This run uses the ASAP7 PDK with modified .lib files. The gates' delay, capacitance and power values were changed, so the results differ from those of the original ASAP7. The other PDK files (.lef, .gds, wire RC) are unchanged.

### src/rtl/tpo_frame_receiver.sv
// tpo_frame_receiver: assembles serial two-out-of-five frames {a,b,c,d,e},
// decodes them to BCD (weights 7-4-2-1-0) and presents the result through a
// one-entry valid/ready output register. Counts invalid and aborted frames.
module tpo_frame_receiver #(
  parameter int ERR_W = 8
) (
  input  logic             clk,
  input  logic             rst,
  input  logic             in_valid,
  output logic             in_ready,
  input  logic             in_bit,
  input  logic             in_sof,
  output logic             out_valid,
  input  logic             out_ready,
  output logic [3:0]       out_digit,
  output logic             out_err,
  output logic [4:0]       out_code,
  output logic [ERR_W-1:0] err_cnt,
  input  logic             clr_cnt
);

  typedef enum logic [1:0] {IDLE, SHIFT, HOLD} state_t;

  state_t     state;
  logic [2:0] cnt;
  logic [4:0] sreg;

  logic       accept;
  logic       slot_free;
  logic       load;
  logic       err_inc;
  logic [4:0] load_frame;
  logic [3:0] load_digit;

  // 2-of-5 decode; any code without exactly two ones maps to 4'hF
  function automatic logic [3:0] decode(input logic [4:0] code);
    logic [3:0] d;
    case (code)
      5'b11000: d = 4'd0;
      5'b00011: d = 4'd1;
      5'b00101: d = 4'd2;
      5'b00110: d = 4'd3;
      5'b01001: d = 4'd4;
      5'b01010: d = 4'd5;
      5'b01100: d = 4'd6;
      5'b10001: d = 4'd7;
      5'b10010: d = 4'd8;
      5'b10100: d = 4'd9;
      default:  d = 4'hF;
    endcase
    return d;
  endfunction

  // Saturating increment of the error counter
  function automatic logic [ERR_W-1:0] sat_inc(input logic [ERR_W-1:0] v);
    return (&v) ? v : v + {{(ERR_W-1){1'b0}}, 1'b1};
  endfunction

  assign in_ready  = (state != HOLD);
  assign accept    = in_valid & in_ready;
  assign slot_free = ~out_valid | out_ready;

  // Decide whether the output register loads this cycle and whether an error is counted
  always_comb begin
    load       = 1'b0;
    load_frame = sreg;
    err_inc    = 1'b0;
    case (state)
      SHIFT: begin
        if (accept) begin
          if (in_sof) begin
            err_inc = 1'b1;
          end else if (cnt == 3'd4) begin
            load_frame = {sreg[3:0], in_bit};
            load       = slot_free;
          end
        end
      end
      HOLD:    load = slot_free;
      default: ;
    endcase
    load_digit = decode(load_frame);
    if (load && (load_digit == 4'hF)) err_inc = 1'b1;
  end

  // Framing FSM: collect bits, restart on a mid-frame sof, park a complete frame in HOLD
  always_ff @(posedge clk or posedge rst) begin
    if (rst) begin
      state <= IDLE;
      cnt   <= 3'd0;
      sreg  <= 5'd0;
    end else begin
      case (state)
        IDLE: begin
          if (accept && in_sof) begin
            sreg  <= {4'd0, in_bit};
            cnt   <= 3'd1;
            state <= SHIFT;
          end
        end
        SHIFT: begin
          if (accept) begin
            if (in_sof) begin
              sreg <= {4'd0, in_bit};
              cnt  <= 3'd1;
            end else if (cnt == 3'd4) begin
              sreg  <= load_frame;
              cnt   <= 3'd0;
              state <= load ? IDLE : HOLD;
            end else begin
              sreg <= {sreg[3:0], in_bit};
              cnt  <= cnt + 3'd1;
            end
          end
        end
        HOLD: begin
          if (slot_free) state <= IDLE;
        end
        default: state <= IDLE;
      endcase
    end
  end

  // Output register: a new load wins over a same-cycle consumer pop
  always_ff @(posedge clk or posedge rst) begin
    if (rst) begin
      out_valid <= 1'b0;
      out_digit <= 4'd0;
      out_err   <= 1'b0;
      out_code  <= 5'd0;
    end else if (load) begin
      out_valid <= 1'b1;
      out_digit <= load_digit;
      out_err   <= (load_digit == 4'hF);
      out_code  <= load_frame;
    end else if (out_valid && out_ready) begin
      out_valid <= 1'b0;
    end
  end

  // Error counter: clear has priority over a same-cycle increment
  always_ff @(posedge clk or posedge rst) begin
    if (rst) begin
      err_cnt <= '0;
    end else if (clr_cnt) begin
      err_cnt <= '0;
    end else if (err_inc) begin
      err_cnt <= sat_inc(err_cnt);
    end
  end

endmodule

### config.mk
export PLATFORM = asap7
export DESIGN_NAME = tpo_frame_receiver
export DESIGN_NICKNAME = d
export VERILOG_FILES = /design/src/rtl/tpo_frame_receiver.sv
export SDC_FILE = /design/constraint.sdc
export NUM_CORES = 1
export LEC_CHECK = 0
export ABC_AREA = 1
export BC_NLDM_LIB_FILES = /design/modified/asap7sc7p5t_AO_RVT_FF_nldm_211120.lib /design/modified/asap7sc7p5t_INVBUF_RVT_FF_nldm_220122.lib /design/modified/asap7sc7p5t_OA_RVT_FF_nldm_211120.lib /design/modified/asap7sc7p5t_SIMPLE_RVT_FF_nldm_211120.lib /design/modified/asap7sc7p5t_SEQ_RVT_FF_nldm_220123.lib
export CORE_MARGIN = 1.5
export CORE_UTILIZATION = 55
export CORNER = BC
export DETAILED_ROUTE_END_ITERATION = 8
export DONT_BUFFER_PORTS = 1
export HOLD_SLACK_MARGIN = 15.0
export PLACE_DENSITY_LB_ADDON = 0.12
export SYNTH_ARGS = -nofsm -noshare
export SYNTH_HDL_FRONTEND = slang
export SYNTH_SLANG_ARGS = --single-unit
### constraint.sdc
# times in ps, capacitances in fF
create_clock -name clk -period 384 [get_ports clk]
set_input_delay 76.8 -clock clk [delete_from_list [all_inputs] [get_ports clk]]
set_output_delay 76.8 -clock clk [all_outputs]
set_load 10 [all_outputs]
### asap7_excerpts/config.mk
# Excerpt of asap7/config.mk
# The design's config.mk overrides what is set with ?=.
export DONT_USE_CELLS          = *x1p*_ASAP7* *xp*_ASAP7*
export DONT_USE_CELLS          += SDF* ICG*
export PLACE_DENSITY ?= 0.60
export MIN_ROUTING_LAYER       ?= M2
export MIN_CLK_ROUTING_LAYER   ?= M4
export MAX_ROUTING_LAYER       ?= M7
### asap7_excerpts/tech.lef
# Excerpt of asap7/lef/asap7_tech_1x_201209.lef
LAYER M2
  TYPE ROUTING ;
  DIRECTION HORIZONTAL ;
  WIDTH 0.018 ;
  PITCH 0.045 0.036 ;
END M2
LAYER M3
  TYPE ROUTING ;
  DIRECTION VERTICAL ;
  PITCH 0.036 ;
  WIDTH 0.018 ;
END M3
LAYER M4
  TYPE ROUTING ;
  DIRECTION HORIZONTAL ;
  PITCH 0.048 ;
  WIDTH 0.024 ;
END M4
LAYER M5
  TYPE ROUTING ;
  DIRECTION VERTICAL ;
  PITCH 0.048 ;
  WIDTH 0.024 ;
END M5
LAYER M6
  TYPE ROUTING ;
  DIRECTION HORIZONTAL ;
  PITCH 0.064 ;
  WIDTH 0.032 ;
END M6
LAYER M7
  TYPE ROUTING ;
  DIRECTION VERTICAL ;
  PITCH 0.064 ;
  WIDTH 0.032 ;
  TYPE ROUTING ;
  DIRECTION VERTICAL ;
END M7
# Excerpt of asap7/lef/asap7sc7p5t_28_R_1x_220121a.lef
SITE asap7sc7p5t
  CLASS CORE ;
  SIZE 0.054 BY 0.270 ;
END asap7sc7p5t
### asap7_excerpts/setRC.tcl
# Excerpt of asap7/setRC.tcl
# kohm/um and fF/um, for estimates until the routed wires are extracted.
set_layer_rc -layer M2 -resistance 4.62311E-02 -capacitance 1.84542E-01
set_layer_rc -layer M3 -resistance 3.63251E-02 -capacitance 1.53955E-01
set_layer_rc -layer M4 -resistance 2.03083E-02 -capacitance 1.89434E-01
set_layer_rc -layer M5 -resistance 1.93005E-02 -capacitance 1.71593E-01
set_layer_rc -layer M6 -resistance 1.18619E-02 -capacitance 1.76146E-01
set_layer_rc -layer M7 -resistance 1.25311E-02 -capacitance 1.47030E-01
set_wire_rc -signal -resistance 3.23151E-02 -capacitance 1.73323E-01
set_wire_rc -clock -resistance 5.13971E-02 -capacitance 1.44549E-01
### asap7_excerpts/modified/cells.lib
/* modified .lib (not the original values) */
/* Excerpt of the modified library that the flow read. Cells: for some kinds of gate, the type with
   the most instances after synthesis of run 1. It also covers part of the worst setup path after
   layout of run 1. Some of that path's arcs have their delay table, with only the index points near
   the path's slews and loads. Further tables are examples, with their first few index points only.
   All files have the units and conditions of the first. Other cells, attributes and tables are
   omitted. */
/* /design/modified/asap7sc7p5t_AO_RVT_FF_nldm_211120.lib (modified) */
library (asap7sc7p5t_AO_RVT_FF_nldm_211120) {
  delay_model : table_lookup;
  capacitive_load_unit (1,ff);
  leakage_power_unit : "1pW";
  time_unit : "1ps";
  voltage_unit : "1V";
  nom_voltage : 0.77;
  lu_table_template (delay_template_7x7_x1) {
    variable_1 : input_net_transition;
    variable_2 : total_output_net_capacitance;
  }
  power_lut_template (power_template_7x7_x1) {
    variable_1 : input_transition_time;
    variable_2 : total_output_net_capacitance;
  }
  cell (AO21x1_ASAP7_75t_R) {
    area : 0.08748;
    leakage_power () {
      value : 116.461;
    }
    pin (Y) {
      direction : output;
      function : "(A1 * A2) + (B)";
      timing () {
        related_pin : "A1";
        timing_sense : positive_unate;
        timing_type : combinational;
        cell_rise (delay_template_7x7_x1) {
          index_1 ("5, 10, 20");
          index_2 ("0.72, 1.44");
          values ( \
            "13.6591, 16.1789", \
            "14.6317, 17.1556", \
            "16.242, 18.8121" \
          );
        }
      }
      internal_power () {
        related_pin : "B";
        when : "(!A1 * !A2)";
        rise_power (power_template_7x7_x1) {
          index_1 ("5, 10");
          index_2 ("0.72, 1.44, 2.88");
          values ( \
            "0.145739, 0.152595, 0.158541", \
            "0.138741, 0.144383, 0.150537" \
          );
        }
      }
    }
    pin (A1) {
      direction : input;
      capacitance : 0.725409;
    }
    pin (A2) {
      direction : input;
      capacitance : 0.741982;
    }
    pin (B) {
      direction : input;
      capacitance : 0.742322;
    }
  }
}
/* /design/modified/asap7sc7p5t_INVBUF_RVT_FF_nldm_220122.lib (modified) */
library (asap7sc7p5t_INVBUF_RVT_FF_nldm_211120) {
  lu_table_template (delay_template_7x7_x1) {
    variable_1 : input_net_transition;
    variable_2 : total_output_net_capacitance;
  }
  cell (BUFx2_ASAP7_75t_R) {
    area : 0.0729;
    leakage_power () {
      value : 147.864;
    }
    pin (Y) {
      direction : output;
      function : "A";
      timing () {
        related_pin : "A";
        timing_sense : positive_unate;
        timing_type : combinational;
        cell_rise (delay_template_7x7_x1) {
          index_1 ("5, 10, 20");
          index_2 ("1.44, 2.88");
          values ( \
            "14.7579, 17.4177", \
            "16.5312, 19.1842", \
            "19.6739, 22.3102" \
          );
        }
      }
    }
    pin (A) {
      direction : input;
      capacitance : 0.450093;
    }
  }
  cell (INVx1_ASAP7_75t_R) {
    area : 0.04374;
    leakage_power () {
      value : 56.0999;
    }
    pin (Y) {
      direction : output;
      function : "!A";
    }
    pin (A) {
      direction : input;
      capacitance : 0.663205;
    }
  }
  cell (INVx2_ASAP7_75t_R) {
    area : 0.05832;
    pin (Y) {
      direction : output;
      function : "!A";
      timing () {
        related_pin : "A";
        timing_sense : negative_unate;
        timing_type : combinational;
        cell_fall (delay_template_7x7_x1) {
          index_1 ("20, 40, 80");
          index_2 ("1.44, 2.88, 5.76");
          values ( \
            "7.8009, 10.9287, 15.7076", \
            "9.78989, 14.0169, 20.3978", \
            "12.0959, 17.7036, 26.1843" \
          );
        }
      }
    }
    pin (A) {
      direction : input;
      capacitance : 1.28084;
    }
  }
}
/* /design/modified/asap7sc7p5t_OA_RVT_FF_nldm_211120.lib (modified) */
library (asap7sc7p5t_OA_RVT_FF_nldm_211120) {
  lu_table_template (delay_template_7x7_x1) {
    variable_1 : input_net_transition;
    variable_2 : total_output_net_capacitance;
  }
  power_lut_template (power_template_7x7_x1) {
    variable_1 : input_transition_time;
    variable_2 : total_output_net_capacitance;
  }
  cell (OAI21x1_ASAP7_75t_R) {
    area : 0.11664;
    leakage_power () {
      value : 183.149;
    }
    pin (Y) {
      direction : output;
      function : "(!A1 * !A2) + (!B)";
      timing () {
        related_pin : "A1";
        timing_sense : negative_unate;
        timing_type : combinational;
        cell_rise (delay_template_7x7_x1) {
          index_1 ("5, 10, 20");
          index_2 ("1.44, 2.88, 5.76, 11.52");
          values ( \
            "10.7802, 14.9691, 23.2708, 39.763", \
            "12.4474, 16.6491, 24.917, 41.5446", \
            "15.7912, 20.292, 28.6273, 45.0691" \
          );
        }
      }
      internal_power () {
        related_pin : "B";
        when : "(!A1 * A2)";
        rise_power (power_template_7x7_x1) {
          index_1 ("5, 10, 20");
          index_2 ("0.72, 1.44, 2.88");
          values ( \
            "0.542481, 0.55297, 0.567559", \
            "0.529913, 0.536243, 0.549617", \
            "0.530063, 0.534867, 0.539872" \
          );
        }
      }
    }
    pin (A1) {
      direction : input;
      capacitance : 0.978976;
    }
    pin (A2) {
      direction : input;
      capacitance : 0.852347;
    }
    pin (B) {
      direction : input;
      capacitance : 1.08932;
    }
  }
}
/* /design/modified/asap7sc7p5t_SIMPLE_RVT_FF_nldm_211120.lib (modified) */
library (asap7sc7p5t_SIMPLE_RVT_FF_nldm_250407) {
  lu_table_template (delay_template_7x7) {
    variable_1 : input_net_transition;
    variable_2 : total_output_net_capacitance;
  }
  cell (AND2x4_ASAP7_75t_R) {
    area : 0.1458;
    pin (Y) {
      direction : output;
      function : "(A * B)";
      timing () {
        related_pin : "A";
        timing_sense : positive_unate;
        timing_type : combinational;
        cell_fall (delay_template_7x7) {
          index_1 ("5, 10, 20, 40, 80");
          index_2 ("2.88, 5.76");
          values ( \
            "14.2719, 16.503", \
            "15.9704, 18.202", \
            "19.2737, 21.5035", \
            "24.3851, 26.717", \
            "31.6507, 34.1595" \
          );
        }
      }
    }
    pin (A) {
      direction : input;
      capacitance : 0.891349;
    }
    pin (B) {
      direction : input;
      capacitance : 0.858967;
    }
  }
  cell (AND3x1_ASAP7_75t_R) {
    area : 0.08748;
    cell_leakage_power : 87.0511;
    leakage_power () {
      value : 87.0511;
    }
    pin (Y) {
      direction : output;
      function : "(A * B * C)";
    }
    pin (A) {
      direction : input;
      capacitance : 0.516124;
    }
    pin (B) {
      direction : input;
      capacitance : 0.483833;
    }
    pin (C) {
      direction : input;
      capacitance : 0.509879;
    }
  }
  cell (NAND2x1_ASAP7_75t_R) {
    area : 0.08748;
    cell_leakage_power : 118.297;
    leakage_power () {
      value : 118.297;
    }
    pin (Y) {
      direction : output;
      function : "(!A) + (!B)";
    }
    pin (A) {
      direction : input;
      capacitance : 1.19767;
    }
    pin (B) {
      direction : input;
      capacitance : 1.19941;
    }
  }
  cell (NAND2x2_ASAP7_75t_R) {
    area : 0.1458;
    pin (Y) {
      direction : output;
      function : "(!A) + (!B)";
      timing () {
        related_pin : "A";
        timing_sense : negative_unate;
        timing_type : combinational;
        cell_rise (delay_template_7x7) {
          index_1 ("20, 40, 80, 160");
          index_2 ("1.44, 2.88");
          values ( \
            "11.6139, 13.9222", \
            "15.5585, 18.5271", \
            "21.357, 25.2223", \
            "30.1421, 35.2714" \
          );
        }
      }
    }
    pin (A) {
      direction : input;
      capacitance : 2.32999;
    }
    pin (B) {
      direction : input;
      capacitance : 2.46615;
    }
  }
  cell (NOR2x1_ASAP7_75t_R) {
    area : 0.08748;
    cell_leakage_power : 106.425;
    leakage_power () {
      value : 106.425;
    }
    pin (Y) {
      direction : output;
      function : "(!A * !B)";
    }
    pin (A) {
      direction : input;
      capacitance : 0.838869;
    }
    pin (B) {
      direction : input;
      capacitance : 0.850226;
    }
  }
  cell (NOR2x2_ASAP7_75t_R) {
    area : 0.1458;
    pin (Y) {
      direction : output;
      function : "(!A * !B)";
      timing () {
        related_pin : "B";
        timing_sense : negative_unate;
        timing_type : combinational;
        cell_fall (delay_template_7x7) {
          index_1 ("5, 10, 20, 40");
          index_2 ("5.76, 11.52, 23.04");
          values ( \
            "13.2073, 21.2143, 37.0807", \
            "14.9999, 23.0631, 38.9664", \
            "18.5812, 26.7612, 42.7188", \
            "23.7568, 33.8938, 50.287" \
          );
        }
      }
    }
    pin (A) {
      direction : input;
      capacitance : 1.6234;
    }
    pin (B) {
      direction : input;
      capacitance : 1.71447;
    }
  }
  cell (TIEHIx1_ASAP7_75t_R) {
    area : 0.04374;
    cell_leakage_power : 1.79023;
    leakage_power () {
      value : 1.79023;
    }
    pin (H) {
      direction : output;
      function : "1";
    }
  }
  cell (XOR2x2_ASAP7_75t_R) {
    area : 0.16038;
    cell_leakage_power : 246.043;
    leakage_power () {
      value : 246.043;
    }
    pin (Y) {
      direction : output;
      function : "(A * !B) + (!A * B)";
      timing () {
        related_pin : "A";
        timing_sense : non_unate;
        timing_type : combinational;
        cell_rise (delay_template_7x7) {
          index_1 ("5, 10");
          index_2 ("1.44, 2.88");
          values ( \
            "21.3585, 23.7489", \
            "22.7152, 25.1094" \
          );
        }
      }
    }
    pin (A) {
      direction : input;
      capacitance : 1.00578;
    }
    pin (B) {
      direction : input;
      capacitance : 1.09256;
    }
  }
}
/* /design/modified/asap7sc7p5t_SEQ_RVT_FF_nldm_220123.lib (modified) */
library (asap7sc7p5t_SEQ_RVT_FF_nldm_220123) {
  lu_table_template (delay_template_7x7) {
    variable_1 : input_net_transition;
    variable_2 : total_output_net_capacitance;
  }
  power_lut_template (passive_power_template_7x1) {
    variable_1 : input_transition_time;
  }
  cell (DFFASRHQNx1_ASAP7_75t_R) {
    area : 0.37908;
    leakage_power () {
      value : 343.208;
    }
    pin (QN) {
      direction : output;
      function : "IQN";
      timing () {
        related_pin : "CLK";
        timing_sense : non_unate;
        timing_type : rising_edge;
        cell_fall (delay_template_7x7) {
          index_1 ("10, 20, 40, 80");
          index_2 ("2.88, 5.76, 11.52");
          values ( \
            "32.8403, 39.3889, 49.9529", \
            "34.7474, 41.2964, 51.8585", \
            "37.561, 44.1153, 54.6838", \
            "41.309, 47.8603, 58.4402" \
          );
        }
      }
    }
    pin (CLK) {
      direction : input;
      capacitance : 0.422648;
      internal_power () {
        when : "(!D * !RESETN * !SETN * !QN)";
        rise_power (passive_power_template_7x1) {
          index_1 ("5, 10, 20");
          values ( \
            "0.311085, 0.306584, 0.302224" \
          );
        }
      }
    }
    pin (D) {
      direction : input;
      capacitance : 0.52368;
    }
    pin (RESETN) {
      direction : input;
      capacitance : 0.674444;
    }
    pin (SETN) {
      direction : input;
      capacitance : 0.978146;
    }
    ff (IQN,IQNN) {
      clear : "!SETN";
      clocked_on : "CLK";
      next_state : "!D";
      preset : "!RESETN";
    }
  }
}
The following results are with the modified .lib, not the original.
-- Yosys cells after proc, flatten, opt, wreduce, memory -nomap -nowiden
Memories as Yosys holds them, arrays and structs flattened.
Cells that the tools add are included.
- flip-flop bits (word level): 29
- bits in read-only memories: 128
- output and inout bits: 20
- word-level logic and storage cells: 70
- memories kept: 1
- reductions and logical operators: 11
- eq/ne operators: 11
- bitwise logic cells: 3
- mux-type cells: 34
- add/subtract/negate cells: 2
- memories (memory ; words ; width ; read ports ; clocked after memory_dff ; write ports ; RTL line ; text):
    (name not given) ; 32 ; 4 ; 1 ; 0 ; 0 ; 38 ; case (code)
- operators with widths (cell ; count):
    $mux 5 ; 8
    $mux 8 ; 3
    $ne 2x2->1 const B ; 7
    $mux 2 ; 6
    $mux 3 ; 4
    $pmux 5 s2 ; 1
    $mux 1 ; 9
    $add 8x1->8 const B ; 1
    $reduce_and 8->1 ; 1
    $pmux 2 s3 ; 1
    $pmux 3 s2 ; 1
    $reduce_bool 2->1 ; 3
    $reduce_and 5->1 ; 1
    $eq 4x4->1 const B ; 1
    $add 3x1->3 const B ; 1
    $eq 3x3->1 const B ; 1
    $logic_and 1x1->1 ; 3
    $reduce_and 3->1 ; 1
    $eq 2x1->1 const B ; 1
    $eq 2x2->1 const B ; 1
    $logic_not 2->1 ; 1
    $pmux 1 s2 ; 1
    $reduce_and 2->1 ; 1
    $and 1x1->1 ; 1
    2 further kinds ; 2

-- Logic depth before layout (Yosys ltp)
Gate-level depths: netlist of run 1.
- depth after elaboration: 11
- gate-level depth with buffers: 16
- mapped depth without buffers: 16

-- Worst setup path before layout of run 1
Ideal clock, no wire load.
- path type: in2reg
- start: input in_valid
- end: register err_cnt[0]
- path slack: 52.5 ps
- library setup time: 10.2 ps
- arrival: 321.3 ps
- stages: 13
- data required time: 373.8 ps
- path through: BUFx2 -> INVx1 -> OAI21x1 -> NAND2x1 -> NAND2x1 -> AND2x2 -> OAI21x1 -> OAI21x1 -> INVx2 -> OAI21x1 -> NAND2x2 -> AND2x4 -> NOR2x2
- longest elaborated chain between the ends: 9
- elaborated cells between the ends (all ways): 13
- classes of those cells: eq/ne: 1; mux: 7; bitwise: 1; reduce/logical: 3; memory: 1
- RTL lines (element ; RTL line ; text):
    start, declared ; 9 ; input logic in_valid,
    $and 1x1->1 * ; 60 ; assign accept = in_valid & in_ready;
    $mux 5 ; 70 ; if (accept) begin
    $mux 5 ; 68 ; case (state)
    $mem_v2 32x4 ; - ;
    $eq 4x4->1 ; 83 ; if (load && (load_digit == 4'hF)) err_inc = 1'b1;
    $logic_and 1x1->1 ; 83 ;
    $mux 1 * ; 83 ;
    $reduce_bool 2->1 (no source line) * ; - ;
    $reduce_and 2->1 (no source line) * ; - ;
    end signal, assigned ; 148 ; err_cnt <= sat_inc(err_cnt);
    end, declared ; 18 ; output logic [ERR_W-1:0] err_cnt,
Every way passes the cells marked *; elsewhere a longest branch is shown, timed or not.
A chain may end at the register's enable or synchronous reset.

-- Final worst setup path of run 1
- start: register state[1]
- end: register err_cnt[0]
- longest elaborated chain between the ends: 10
- elaborated cells between the ends (all ways): 16
- classes of those cells: eq/ne: 4; mux: 7; bitwise: 1; reduce/logical: 3; memory: 1
- RTL lines (element ; RTL line ; text):
    start, declared ; 24 ; state_t state;
    start signal, assigned ; 109 ; state <= load ? IDLE : HOLD;
    $ne 2x2->1 ; 59 ; assign in_ready = (state != HOLD);
    $and 1x1->1 ; 60 ;
    $mux 5 ; 70 ;
    $mux 5 ; 68 ;
    $mem_v2 32x4 ; - ;
    $eq 4x4->1 ; 83 ;
    $logic_and 1x1->1 ; 83 ;
    $mux 1 * ; 83 ;
    $reduce_bool 2->1 (no source line) * ; - ;
    $reduce_and 2->1 (no source line) * ; - ;
Marked as above.

-- Cells and area after synthesis of run 1, for the excerpt's cell types
- instances and area (cell type ; count ; area (µm²)):
    INVx1 ; 43 ; 1.881
    DFFASRHQNx1 ; 29 ; 10.993
    AO21x1 ; 24 ; 2.100
    NAND2x1 ; 24 ; 2.100
    OAI21x1 ; 22 ; 2.566
    NOR2x1 ; 16 ; 1.400
    AND3x1 ; 9 ; 0.787
    NAND2x2 ; 6 ; 0.875
    BUFx2 ; 5 ; 0.364
    NOR2x2 ; 3 ; 0.437
    INVx2 ; 3 ; 0.175
    XOR2x2 ; 2 ; 0.321
    AND2x4 ; 2 ; 0.292
    TIEHIx1 ; 1 ; 0.044
    types not in the excerpt (15) ; 53 ; 6.896
    all cells ; 242 ; 31.230

-- Cell delays on the worst setup path of the routed design of run 1
With extracted wires. A load is pins plus wire; the timer also models wire resistance, so a delay can differ from the table's value at that load.
- path type: reg2reg
- launch clock arrival: 40.0 ps
- arc by arc (cell type ; timing arc ; transitions ; wire delay to the input (ps) ; input slew (ps) ; output load (fF) ; arc delay (ps) ; arrival at the output (ps)):
    DFFASRHQNx1 ; CLK -> QN ; rise -> fall ; 0.0 ; 23.2 ; 8.79 ; 46.2 ; 86.2
    NAND2x2 ; A -> Y ; fall -> rise ; 1.9 ; 40.8 ; 2.57 ; 18.0 ; 106.1
    NOR2x2 ; B -> Y ; rise -> fall ; 0.2 ; 19.2 ; 7.32 ; 19.7 ; 126.0
    NAND2x2 ; B -> Y ; fall -> rise ; 1.8 ; 28.5 ; 6.86 ; 19.9 ; 147.7
    OAI21x1 ; A2 -> Y ; rise -> fall ; 1.0 ; 27.0 ; 1.26 ; 11.8 ; 160.5
    NAND2x1 ; A -> Y ; fall -> rise ; 0.1 ; 16.3 ; 6.22 ; 24.9 ; 185.4
    NAND2x1 ; A -> Y ; rise -> fall ; 0.3 ; 41.5 ; 1.94 ; 12.2 ; 197.9
    OAI21x1 ; A2 -> Y ; fall -> rise ; 0.3 ; 15.8 ; 3.70 ; 20.1 ; 218.3
    INVx2 ; A -> Y ; rise -> fall ; 0.2 ; 32.9 ; 3.01 ; 13.1 ; 231.6
    AND2x4 ; A -> Y ; fall -> fall ; 0.2 ; 16.6 ; 1.06 ; 16.7 ; 248.6
    OAI21x1 ; A1 -> Y ; fall -> rise ; 0.1 ; 5.0 ; 4.27 ; 18.9 ; 267.5
    INVx2 ; A -> Y ; rise -> fall ; 0.3 ; 36.3 ; 1.10 ; 8.4 ; 276.2
    OAI21x1 ; A1 -> Y ; fall -> rise ; 0.1 ; 10.7 ; 4.14 ; 20.4 ; 296.7
    NAND2x2 ; B -> Y ; rise -> fall ; 0.3 ; 34.4 ; 12.25 ; 22.8 ; 319.7
    AND2x4 ; A -> Y ; fall -> fall ; 2.2 ; 35.7 ; 1.66 ; 22.3 ; 344.2
    NOR2x2 ; A -> Y ; fall -> rise ; 0.1 ; 6.5 ; 0.56 ; 7.1 ; 351.4
- arrival: 351.4 ps
- data required time: 414.5 ps
- path slack: 63.1 ps

The following results are with the modified .lib, not the original.
==> impl_metrics.env, run 1 <==
export IMPL_status="finished clean"
export IMPL_grt_pass1_vias=1807
export IMPL_wire_per_inst_um=1.53
export IMPL_worst_pin_slew_ps=171
export IMPL_synthArstFlopShare_pct=100
export IMPL_dpl_hpwl_um=385
export IMPL_m3WireLength_um=229
export IMPL_overflow=0
export IMPL_cts_resized=0
export IMPL_final_setup_tns_ps=0
export IMPL_cellPowerDensity_mw_per_mm2=15100
export IMPL_clock_skew_ps=3.49
export IMPL_critPathKind="register to register"
export IMPL_slew_headroom_pct=46.7
export IMPL_cap_violations=0
export IMPL_h_tree_depth=2
export IMPL_timing_final_crit_share_pct=83.6
export IMPL_grt_max_degree=30
export IMPL_fmax_ghz=3.12
export IMPL_cts_tree="done"
export IMPL_ys_dominant_reg_cell="DFFASRHQNx1"
export IMPL_hold_viol=0
export IMPL_critPathMaxStageDelay_ps=46
export IMPL_syn_area_um2=31.2
export IMPL_ys_warn_count=1
export IMPL_core_um2=54.7
export IMPL_post_cts_setup_buffer_count=0
export IMPL_vias=1976
export IMPL_drcViolationCount=0
export IMPL_pin_count=27
export IMPL_cp_start_kind="register"
export IMPL_wl_m2_um=205
export IMPL_areaGrowthSynthToFinish_pct=9.29
export IMPL_diodes=0
export IMPL_rsz0062_at_grt="false"
export IMPL_critPathMostFrequentCell="OAI21x1"
export IMPL_clk_path_buf_depth=2
export IMPL_period_minus_slack_ps=321
export IMPL_die_h_um=10.5
export IMPL_die_width_um=10.5
export IMPL_p_leak_nw=29.2
export IMPL_drt_initial_drc_count=35
export IMPL_clk_pin_slew_ps=23
export IMPL_crit_chain="NAND2x2 > NOR2x2 > NAND2x2 > OAI21x1 > NAND2x1 > NAND2x1 > OAI21x1 > INVx2 > AND2x4 > OAI21x1 > INVx2 > OAI21x1 > NAND2x2 > AND2x4 > NOR2x2"
export IMPL_numPortBuffers=0
export IMPL_wl_m4_um=37
export IMPL_min_path_type="register to register"
export IMPL_wirelength_um=497
export IMPL_cp_slowest_cell="DFFASRHQNx1"
export IMPL_grt_pass1_wl_um=827
export IMPL_ant_nets=0
export IMPL_synth_distinct_cells=29
export IMPL_avgSynthCellArea_um2=0.129
export IMPL_final_common_cell="INVx1"
export IMPL_ys_seq_elements=29
export IMPL_clock_root_buffer="BUFx2"
export IMPL_vdd_ir_drop_max_uv=3710
export IMPL_nets=276
export IMPL_worstPathRequired_ps=414
export IMPL_endpoint_kind="register"
export IMPL_cp_arrival_ps=351
export IMPL_cts_num_sinks=29
export IMPL_setup_violations=0
export IMPL_rows=27
export IMPL_crit_fanout=8
export IMPL_final_cell_mix="43 x INVx1, 29 x DFFASRHQNx1, 29 x TIEHIx1"
export IMPL_viasPerCell=6.10
export IMPL_path_delay_family="simple AND/OR/NAND/NOR gates"
export IMPL_postCtsHoldBufs=0
export IMPL_dr_pass1_iters=4
export IMPL_gp_congestion=0.528
export IMPL_clock_latency_ps=41
export IMPL_dieArea_um2=111
export IMPL_cts_made_buffers=5
export IMPL_post_route_cells_drive_above_1_share_pct=16.7
export IMPL_path_buf_inv=2
export IMPL_final_core_util_pct=62.4
export IMPL_grt_usage_pct=5.74
export IMPL_start_util_pct=57.1
export IMPL_yosysSeqAreaShare_pct=35.2
export IMPL_postSynthCellCount=242
export IMPL_slew_viol_final=0
[cell usage after synthesis (all sizes together) (7+ instances only)]
cell	count	area share, %
AND2	7	2.3
AND3	9	2.5
AO21	24	6.7
AOI21	9	3.4
BUF	9	2.9
DFFASRHQN	29	35
INV	49	7.4
NAND2	30	9.5
NAND3	15	8.5
NOR2	19	5.9
OA21	9	2.9
OAI21	22	8.2
[where the power goes]
part           total, mW  switching, mW  internal (mW)
Combinational      0.256          0.170         0.0854
Clock              0.118         0.0383         0.0802
Sequential         0.140         0.0237          0.117
[through the flow]
step           worst slack, ps  hold WS, ps  cell area (um2)  cells  total power [mW]
2_1_floorplan             52.5         28.6             32.5    270             0.398
3_3_place_gp              46.3         29.6             33.2    316             0.399
3_5_place_dp              41.5         30.0             33.2    316             0.400
4_1_cts                   64.9         30.2             34.1    324             0.517
5_1_grt                   50.4         28.2             34.1    324             0.531
6_report                  63.1         30.0             34.1    324             0.514
[registers in the layout, summed over array words and instances, names as in the netlist]
signal and cells:
cnt 3, err_cnt 8, out_code 5, out_digit 4
out_err 1, out_valid 1, sreg 5, state 2
[cell families (layout without fill, tap and decap cells)]
group                     count (synthesis)  count (layout)  share of synthesized area, %
and+or+nand+nor                          81              81                          29.1
AOI/OAI and AO/OA                        71              71                          24.2
buffers and inverters                    58              58                          10.3
DFF                                      29              29                          35.2
xor gates and xnor gates                  2               2                          1.03
other                                     1              29                         0.140
[layer usage]
layer | share of wire [%] | up-vias | track usage [%]
M7 | 0 | - | 0
M6 | 0 | 0 | 0
M5 | 4.8 | 0 | 2.15
M4 | 7.4 | 24 | 2.04
M3 | 46 | 68 | 11.0
M2 | 41 | 1086 | 12.8
M1 | - | 798 | -
[path summary, 6_finish.rpt]
check	start	endpoint	slack (ps)	depth (start not counted)
setup reg to reg	state[1]	err_cnt[0]	63	15
setup / recovery	state[1]	err_cnt[0]	63	15
hold reg to reg	out_valid	out_valid	30	1
hold / removal	out_valid	out_valid	30	1
max in group asynchronous	rst	sreg[2]	285	1
min in group asynchronous	rst	err_cnt[4]	77	1
[layout make-up]
cell class,count,area [um2]
Clock buffer,6,0.802
Sequential cell,29,11.0
Inverter,49,2.32
Tie cell,29,1.27
Clock inverter,2,0.117
Tap cell,54,1.57
Multi-Input combinational cell,154,17.0
Timing Repair Buffer,1,0.0875
Fill cell,329,20.6
(Power assumes the default switching activity.)
==> inputs of run 2 (changes only) <==
clock period = 325 ps   (was 384 ps; I/O delays follow)
The following results are with the modified .lib, not the original.
==> impl_metrics.env, run 2 (synthesis results as in run 1) <==
export IMPL_status="finished clean"
export IMPL_m3WireLength_um=239
export IMPL_fin_cells=332
export IMPL_grt_pass1_vias=1822
export IMPL_period_minus_slack_ps=309
export IMPL_drt_initial_drc_count=60
export IMPL_p_seq_share_pct=29.6
export IMPL_critPathKind="register to register"
export IMPL_fmax_ghz=3.24
export IMPL_worst_pin_slew_ps=176
export IMPL_core_um2=54.7
export IMPL_start_util_pct=57.1
export IMPL_post_route_cells_drive_above_1_share_pct=19.1
export IMPL_r2r_start="state[1]"
export IMPL_drcViolationCount=0
export IMPL_vias=2057
export IMPL_switching_share_pct=47.8
export IMPL_cts_resized=0
export IMPL_final_setup_tns_ps=0
export IMPL_power_switching_uw=268
export IMPL_cp_start_kind="register"
export IMPL_power_uw=562
export IMPL_path_buf_inv=2
export IMPL_hold_slack_ps=21.3
export IMPL_cap_violations=0
export IMPL_wl_m2_um=204
export IMPL_ant_nets=0
export IMPL_clock_latency_ps=40
export IMPL_gp_congestion=0.531
export IMPL_crit_end="err_cnt[0]"
export IMPL_largest_register_ffs=8
export IMPL_final_seq_area_um2=11.0
export IMPL_die_h_um=10.5
export IMPL_cp_arrival_ps=338
export IMPL_clk_pin_slew_ps=20
export IMPL_cts_tree="done"
export IMPL_grt_max_degree=30
export IMPL_dpl_hpwl_um=404
export IMPL_areaGrowthSynthToFinish_pct=10.5
export IMPL_hold_viol=0
export IMPL_stdcell_area_um2=34.5
export IMPL_placed_cells=324
export IMPL_slew_viol_final=0
export IMPL_clock_skew_ps=3.51
export IMPL_rsz0062_at_grt="false"
export IMPL_final_cell_mix="43 x INVx1, 29 x DFFASRHQNx1, 29 x TIEHIx1"
export IMPL_cellPowerDensity_mw_per_mm2=16300
export IMPL_cp_slowest_cell="DFFASRHQNx1"
export IMPL_cts_made_buffers=5
export IMPL_timing_final_crit_share_pct=95.0
export IMPL_clock_root_buffer="BUFx2"
export IMPL_path_delay_family="simple AND/OR/NAND/NOR gates"
export IMPL_num_fill_cells=315
export IMPL_grt_pass1_wl_um=851
export IMPL_h_tree_depth=2
export IMPL_worstSetupPathDepth=15
export IMPL_nets=284
export IMPL_numPortBuffers=0
export IMPL_diodes=0
export IMPL_cts_num_sinks=29
export IMPL_min_path_type="primary input to register"
export IMPL_pre_cts_ws_ps=7.35
export IMPL_dpl_cell_area_um2=33.9
export IMPL_final_core_util_pct=63.0
export IMPL_post_cts_setup_buffer_count=0
export IMPL_vdd_ir_drop_max_uv=3310
export IMPL_wl_m4_um=43
export IMPL_reg_top3="err_cnt (8), out_code (5), sreg (5)"
export IMPL_clk_path_buf_depth=2
export IMPL_dr_pass1_iters=4
export IMPL_overflow=0
export IMPL_r2r_end="err_cnt[0]"
export IMPL_p_int_uw=293
export IMPL_multi_input_area_um2=17.0
export IMPL_hold_path_depth=1
export IMPL_pin_count=27
export IMPL_setup_violations=0
export IMPL_viasPerCell=6.20
export IMPL_power_share_clock_pct=15.5
export IMPL_r2r_slack_ps=16
export IMPL_postCtsHoldBufs=0
export IMPL_crit_fanout=8
export IMPL_crit_chain="NAND2x2 > NOR2x2 > NAND2x2 > OAI21x1 > NAND2x2 > NAND2x1 > OAI21x1 > INVx2 > AND2x4 > OAI21x1 > INVx2 > OAI21x1 > NAND2x2 > AND2x4 > NOR2x2"
export IMPL_pwr_share_comb_pct=54.9
export IMPL_worstPathRequired_ps=354
export IMPL_slew_headroom_pct=44.9
export IMPL_reg2regPathDepth=15
export IMPL_wire_per_inst_um=1.55
export IMPL_top_register="err_cnt"
export IMPL_endpoint_kind="register"
export IMPL_grt_usage_pct=5.91
export IMPL_worst_slack_ps=16.3
export IMPL_dieArea_um2=111
export IMPL_rows=27
export IMPL_die_width_um=10.5
export IMPL_p_leak_nw=30.2
export IMPL_final_common_cell="INVx1"
export IMPL_wirelength_um=514
export IMPL_startpoint="state[1]"
export IMPL_critPathMaxStageDelay_ps=46
-- run 2: cell count changes in the layout (fill, tap and decap cells not counted) --
cell,previous run,this run
BUFx2,5,8
BUFx24,1,0
BUFx3,1,9
INVx2,5,3
-- run 2: power by group through the flow --
stage / logic (mW) / clock network (mW) / registers [mW]
after detailed placement: 0.310 / 0 / 0.170
after global routing: 0.321 / 0.0917 / 0.168
after CTS: 0.311 / 0.0888 / 0.166
final: 0.308 / 0.0870 / 0.166
after global placement: 0.309 / 0 / 0.169
after floorplan: 0.311 / 0 / 0.159
-- run 2: how the worst min path moves through the flow --
| stage | start | endpoint | slack, ps |
|---|---|---|---|
| after global placement | err_cnt[7] | err_cnt[7] | 30 |
| after floorplan | err_cnt[7] | err_cnt[7] | 29 |
| after global routing | clr_cnt | err_cnt[7] | 18 |
| after detailed placement | err_cnt[7] | err_cnt[7] | 30 |
| final | clr_cnt | err_cnt[7] | 21 |
| after CTS | clr_cnt | err_cnt[7] | 20 |
-- run 2: final cells by class --
| class | count | area share (%) |
|---|---|---|
| clock buffer | 8 | 1.69 |
| inverter | 49 | 6.72 |
| multi-input combinational | 154 | 49.2 |
| sequential | 29 | 31.9 |
| tap | 54 | 4.56 |
| tie | 29 | 3.68 |
| timing repair buffer | 9 | 2.28 |
-- run 2: metal layers --
metal / part of all wire [%] / GRT usage, % / vias up
M7: 0 / 0 / -
M6: 0 / 0 / 0
M5: 5.3 / 2.38 / 0
M4: 8.4 / 2.63 / 25
M3: 46 / 11.4 / 79
M2: 40 / 12.5 / 1139
M1: - / - / 814
==> inputs of run 3 (changes only) <==
CELL_PAD_IN_SITES_DETAIL_PLACEMENT = 0   (was default)
CELL_PAD_IN_SITES_GLOBAL_PLACEMENT = 1   (was default)
CORE_UTILIZATION = 50   (was 55)
The following results are with the modified .lib, not the original.
==> impl_metrics.env, run 3 (synthesis results as in run 1) <==
export IMPL_fin_cells=335
export IMPL_critPathKind="register to register"
export IMPL_reg_top3="err_cnt (8), out_code (5), sreg (5)"
export IMPL_diodes=0
export IMPL_rows=28
export IMPL_cp_arrival_ps=340
export IMPL_p_leak_nw=30.5
export IMPL_grt_max_degree=30
export IMPL_overflow=0
export IMPL_grt_pass1_wl_um=874
export IMPL_areaGrowthSynthToFinish_pct=11.2
export IMPL_nets=285
export IMPL_worstPathRequired_ps=356
export IMPL_gp_congestion=0.527
export IMPL_top_register="err_cnt"
export IMPL_wire_per_inst_um=1.49
export IMPL_vias=2012
export IMPL_cellPowerDensity_mw_per_mm2=16500
export IMPL_multi_input_area_um2=17.0
export IMPL_reg2regPathDepth=15
export IMPL_cts_resized=0
export IMPL_cp_start_kind="register"
export IMPL_fmax_ghz=3.23
export IMPL_start_util_pct=52.4
export IMPL_final_common_cell="INVx1"
export IMPL_grt_usage_pct=5.53
export IMPL_hold_slack_ps=19.5
export IMPL_dpl_hpwl_um=392
export IMPL_timing_final_crit_share_pct=95.2
export IMPL_setup_violations=0
export IMPL_h_tree_depth=2
export IMPL_crit_fanout=8
export IMPL_largest_register_ffs=8
export IMPL_wirelength_um=499
export IMPL_die_h_um=10.9
export IMPL_path_delay_family="simple AND/OR/NAND/NOR gates"
export IMPL_cp_slowest_cell="DFFASRHQNx1"
export IMPL_cts_made_buffers=5
export IMPL_wl_m4_um=32
export IMPL_num_fill_cells=361
export IMPL_pin_count=27
export IMPL_clock_latency_ps=40
export IMPL_period_minus_slack_ps=309
export IMPL_path_buf_inv=2
export IMPL_final_cell_mix="43 x INVx1, 29 x DFFASRHQNx1, 29 x TIEHIx1"
export IMPL_placed_cells=327
export IMPL_grt_pass1_vias=1844
export IMPL_hold_path_depth=1
export IMPL_clock_skew_ps=2.80
export IMPL_status="finished clean"
export IMPL_postCtsHoldBufs=0
export IMPL_post_cts_setup_buffer_count=0
export IMPL_final_core_util_pct=58.2
export IMPL_min_path_type="primary input to register"
export IMPL_numPortBuffers=0
export IMPL_drcViolationCount=0
export IMPL_hold_end="err_cnt[7]"
export IMPL_viasPerCell=6.01
export IMPL_dr_pass1_iters=2
export IMPL_r2r_slack_ps=16
export IMPL_clk_path_buf_depth=2
export IMPL_drt_initial_drc_count=44
export IMPL_critPathMaxStageDelay_ps=46
export IMPL_holdCritStartpoint="clr_cnt"
export IMPL_worst_slack_ps=15.6
export IMPL_final_seq_area_um2=11.0
export IMPL_cts_tree="done"
export IMPL_wl_m2_um=215
export IMPL_rsz0062_at_grt="false"
export IMPL_ant_nets=0
export IMPL_post_route_cells_drive_above_1_share_pct=19.4
export IMPL_r2r_start="state[1]"
export IMPL_vdd_ir_drop_max_uv=2940
export IMPL_cts_num_sinks=29
export IMPL_crit_chain="NAND2x2 > NOR2x2 > NAND2x2 > OAI21x1 > NAND2x2 > NAND2x1 > OAI21x1 > INVx2 > AND2x4 > OAI21x1 > INVx2 > OAI21x1 > NAND2x2 > AND2x4 > NOR2x2"
export IMPL_pre_cts_ws_ps=7.30
export IMPL_dieArea_um2=119
export IMPL_worst_pin_slew_ps=173
export IMPL_slew_headroom_pct=45.8
export IMPL_final_setup_tns_ps=0
export IMPL_slew_viol_final=0
export IMPL_cap_violations=0
export IMPL_m3WireLength_um=228
export IMPL_clock_root_buffer="BUFx2"
export IMPL_core_um2=59.6
export IMPL_endpoint_kind="register"
export IMPL_die_width_um=10.9
export IMPL_r2r_end="err_cnt[0]"
export IMPL_clk_pin_slew_ps=22
export IMPL_hold_viol=0
-- run 3: cell types whose count changed in the layout (fill, tap and decap cells not counted), sizes merged --
cell,delta
INV,+1
-- run 3: worst register-to-register path: cells and delay by family, from the launching register on --
family                 cells  stage delay (ps)
and+or+nand+nor            9              164
DFF                        1               46
buffers and inverters      2               20
AOI/OAI and AO/OA          4               70
-- run 3: power breakdown --
group | internal (mW) | leakage [nW] | switching (mW) | total [mW]
Sequential | 0.138 | 5.64 | 0.0280 | 0.166
Clock | 0.0542 | 0.721 | 0.0420 | 0.0962
Combinational | 0.109 | 24.2 | 0.200 | 0.309
Total | 0.301 | 30.5 | 0.270 | 0.571
-- run 3: routing by layer --
metal	share of wire [%]	vias up	track usage [%]
M4	6.4	23	1.89
M3	46	65	10.0
M1	-	816	-
M2	43	1108	13.2
M5	4.6	0	1.85
M6	0	0	0
M7	0	-	0
-- run 3: how the worst max path moves through the flow --
stage               startpoint  depth (start not counted)          to
finish                state[1]                         15  err_cnt[0]
global route          state[1]                         15  err_cnt[0]
global placement        in_sof                         14  err_cnt[0]
CTS                   state[1]                         15  err_cnt[0]
floorplan             in_valid                         13  err_cnt[0]
detailed placement      in_sof                         15  err_cnt[0]
-- run 3: through the flow --
| stage | power [mW] | area (um2) |
|---|---|---|
| after floorplan | 0.471 | 32.5 |
| after global placement | 0.481 | 34.1 |
| after detailed placement | 0.481 | 34.1 |
| after CTS | 0.577 | 34.7 |
| after global routing | 0.595 | 34.7 |
| final | 0.571 | 34.7 |
-- run 3: final cells by class --
type                       count  area share [%]
multi-input combinational    154            48.9
inverter                      49            6.68
clock buffer                   7            1.72
tie                           29            3.65
sequential                    29            31.7
tap                           56            4.70
clock inverter                 1           0.168
timing repair buffer          10            2.52
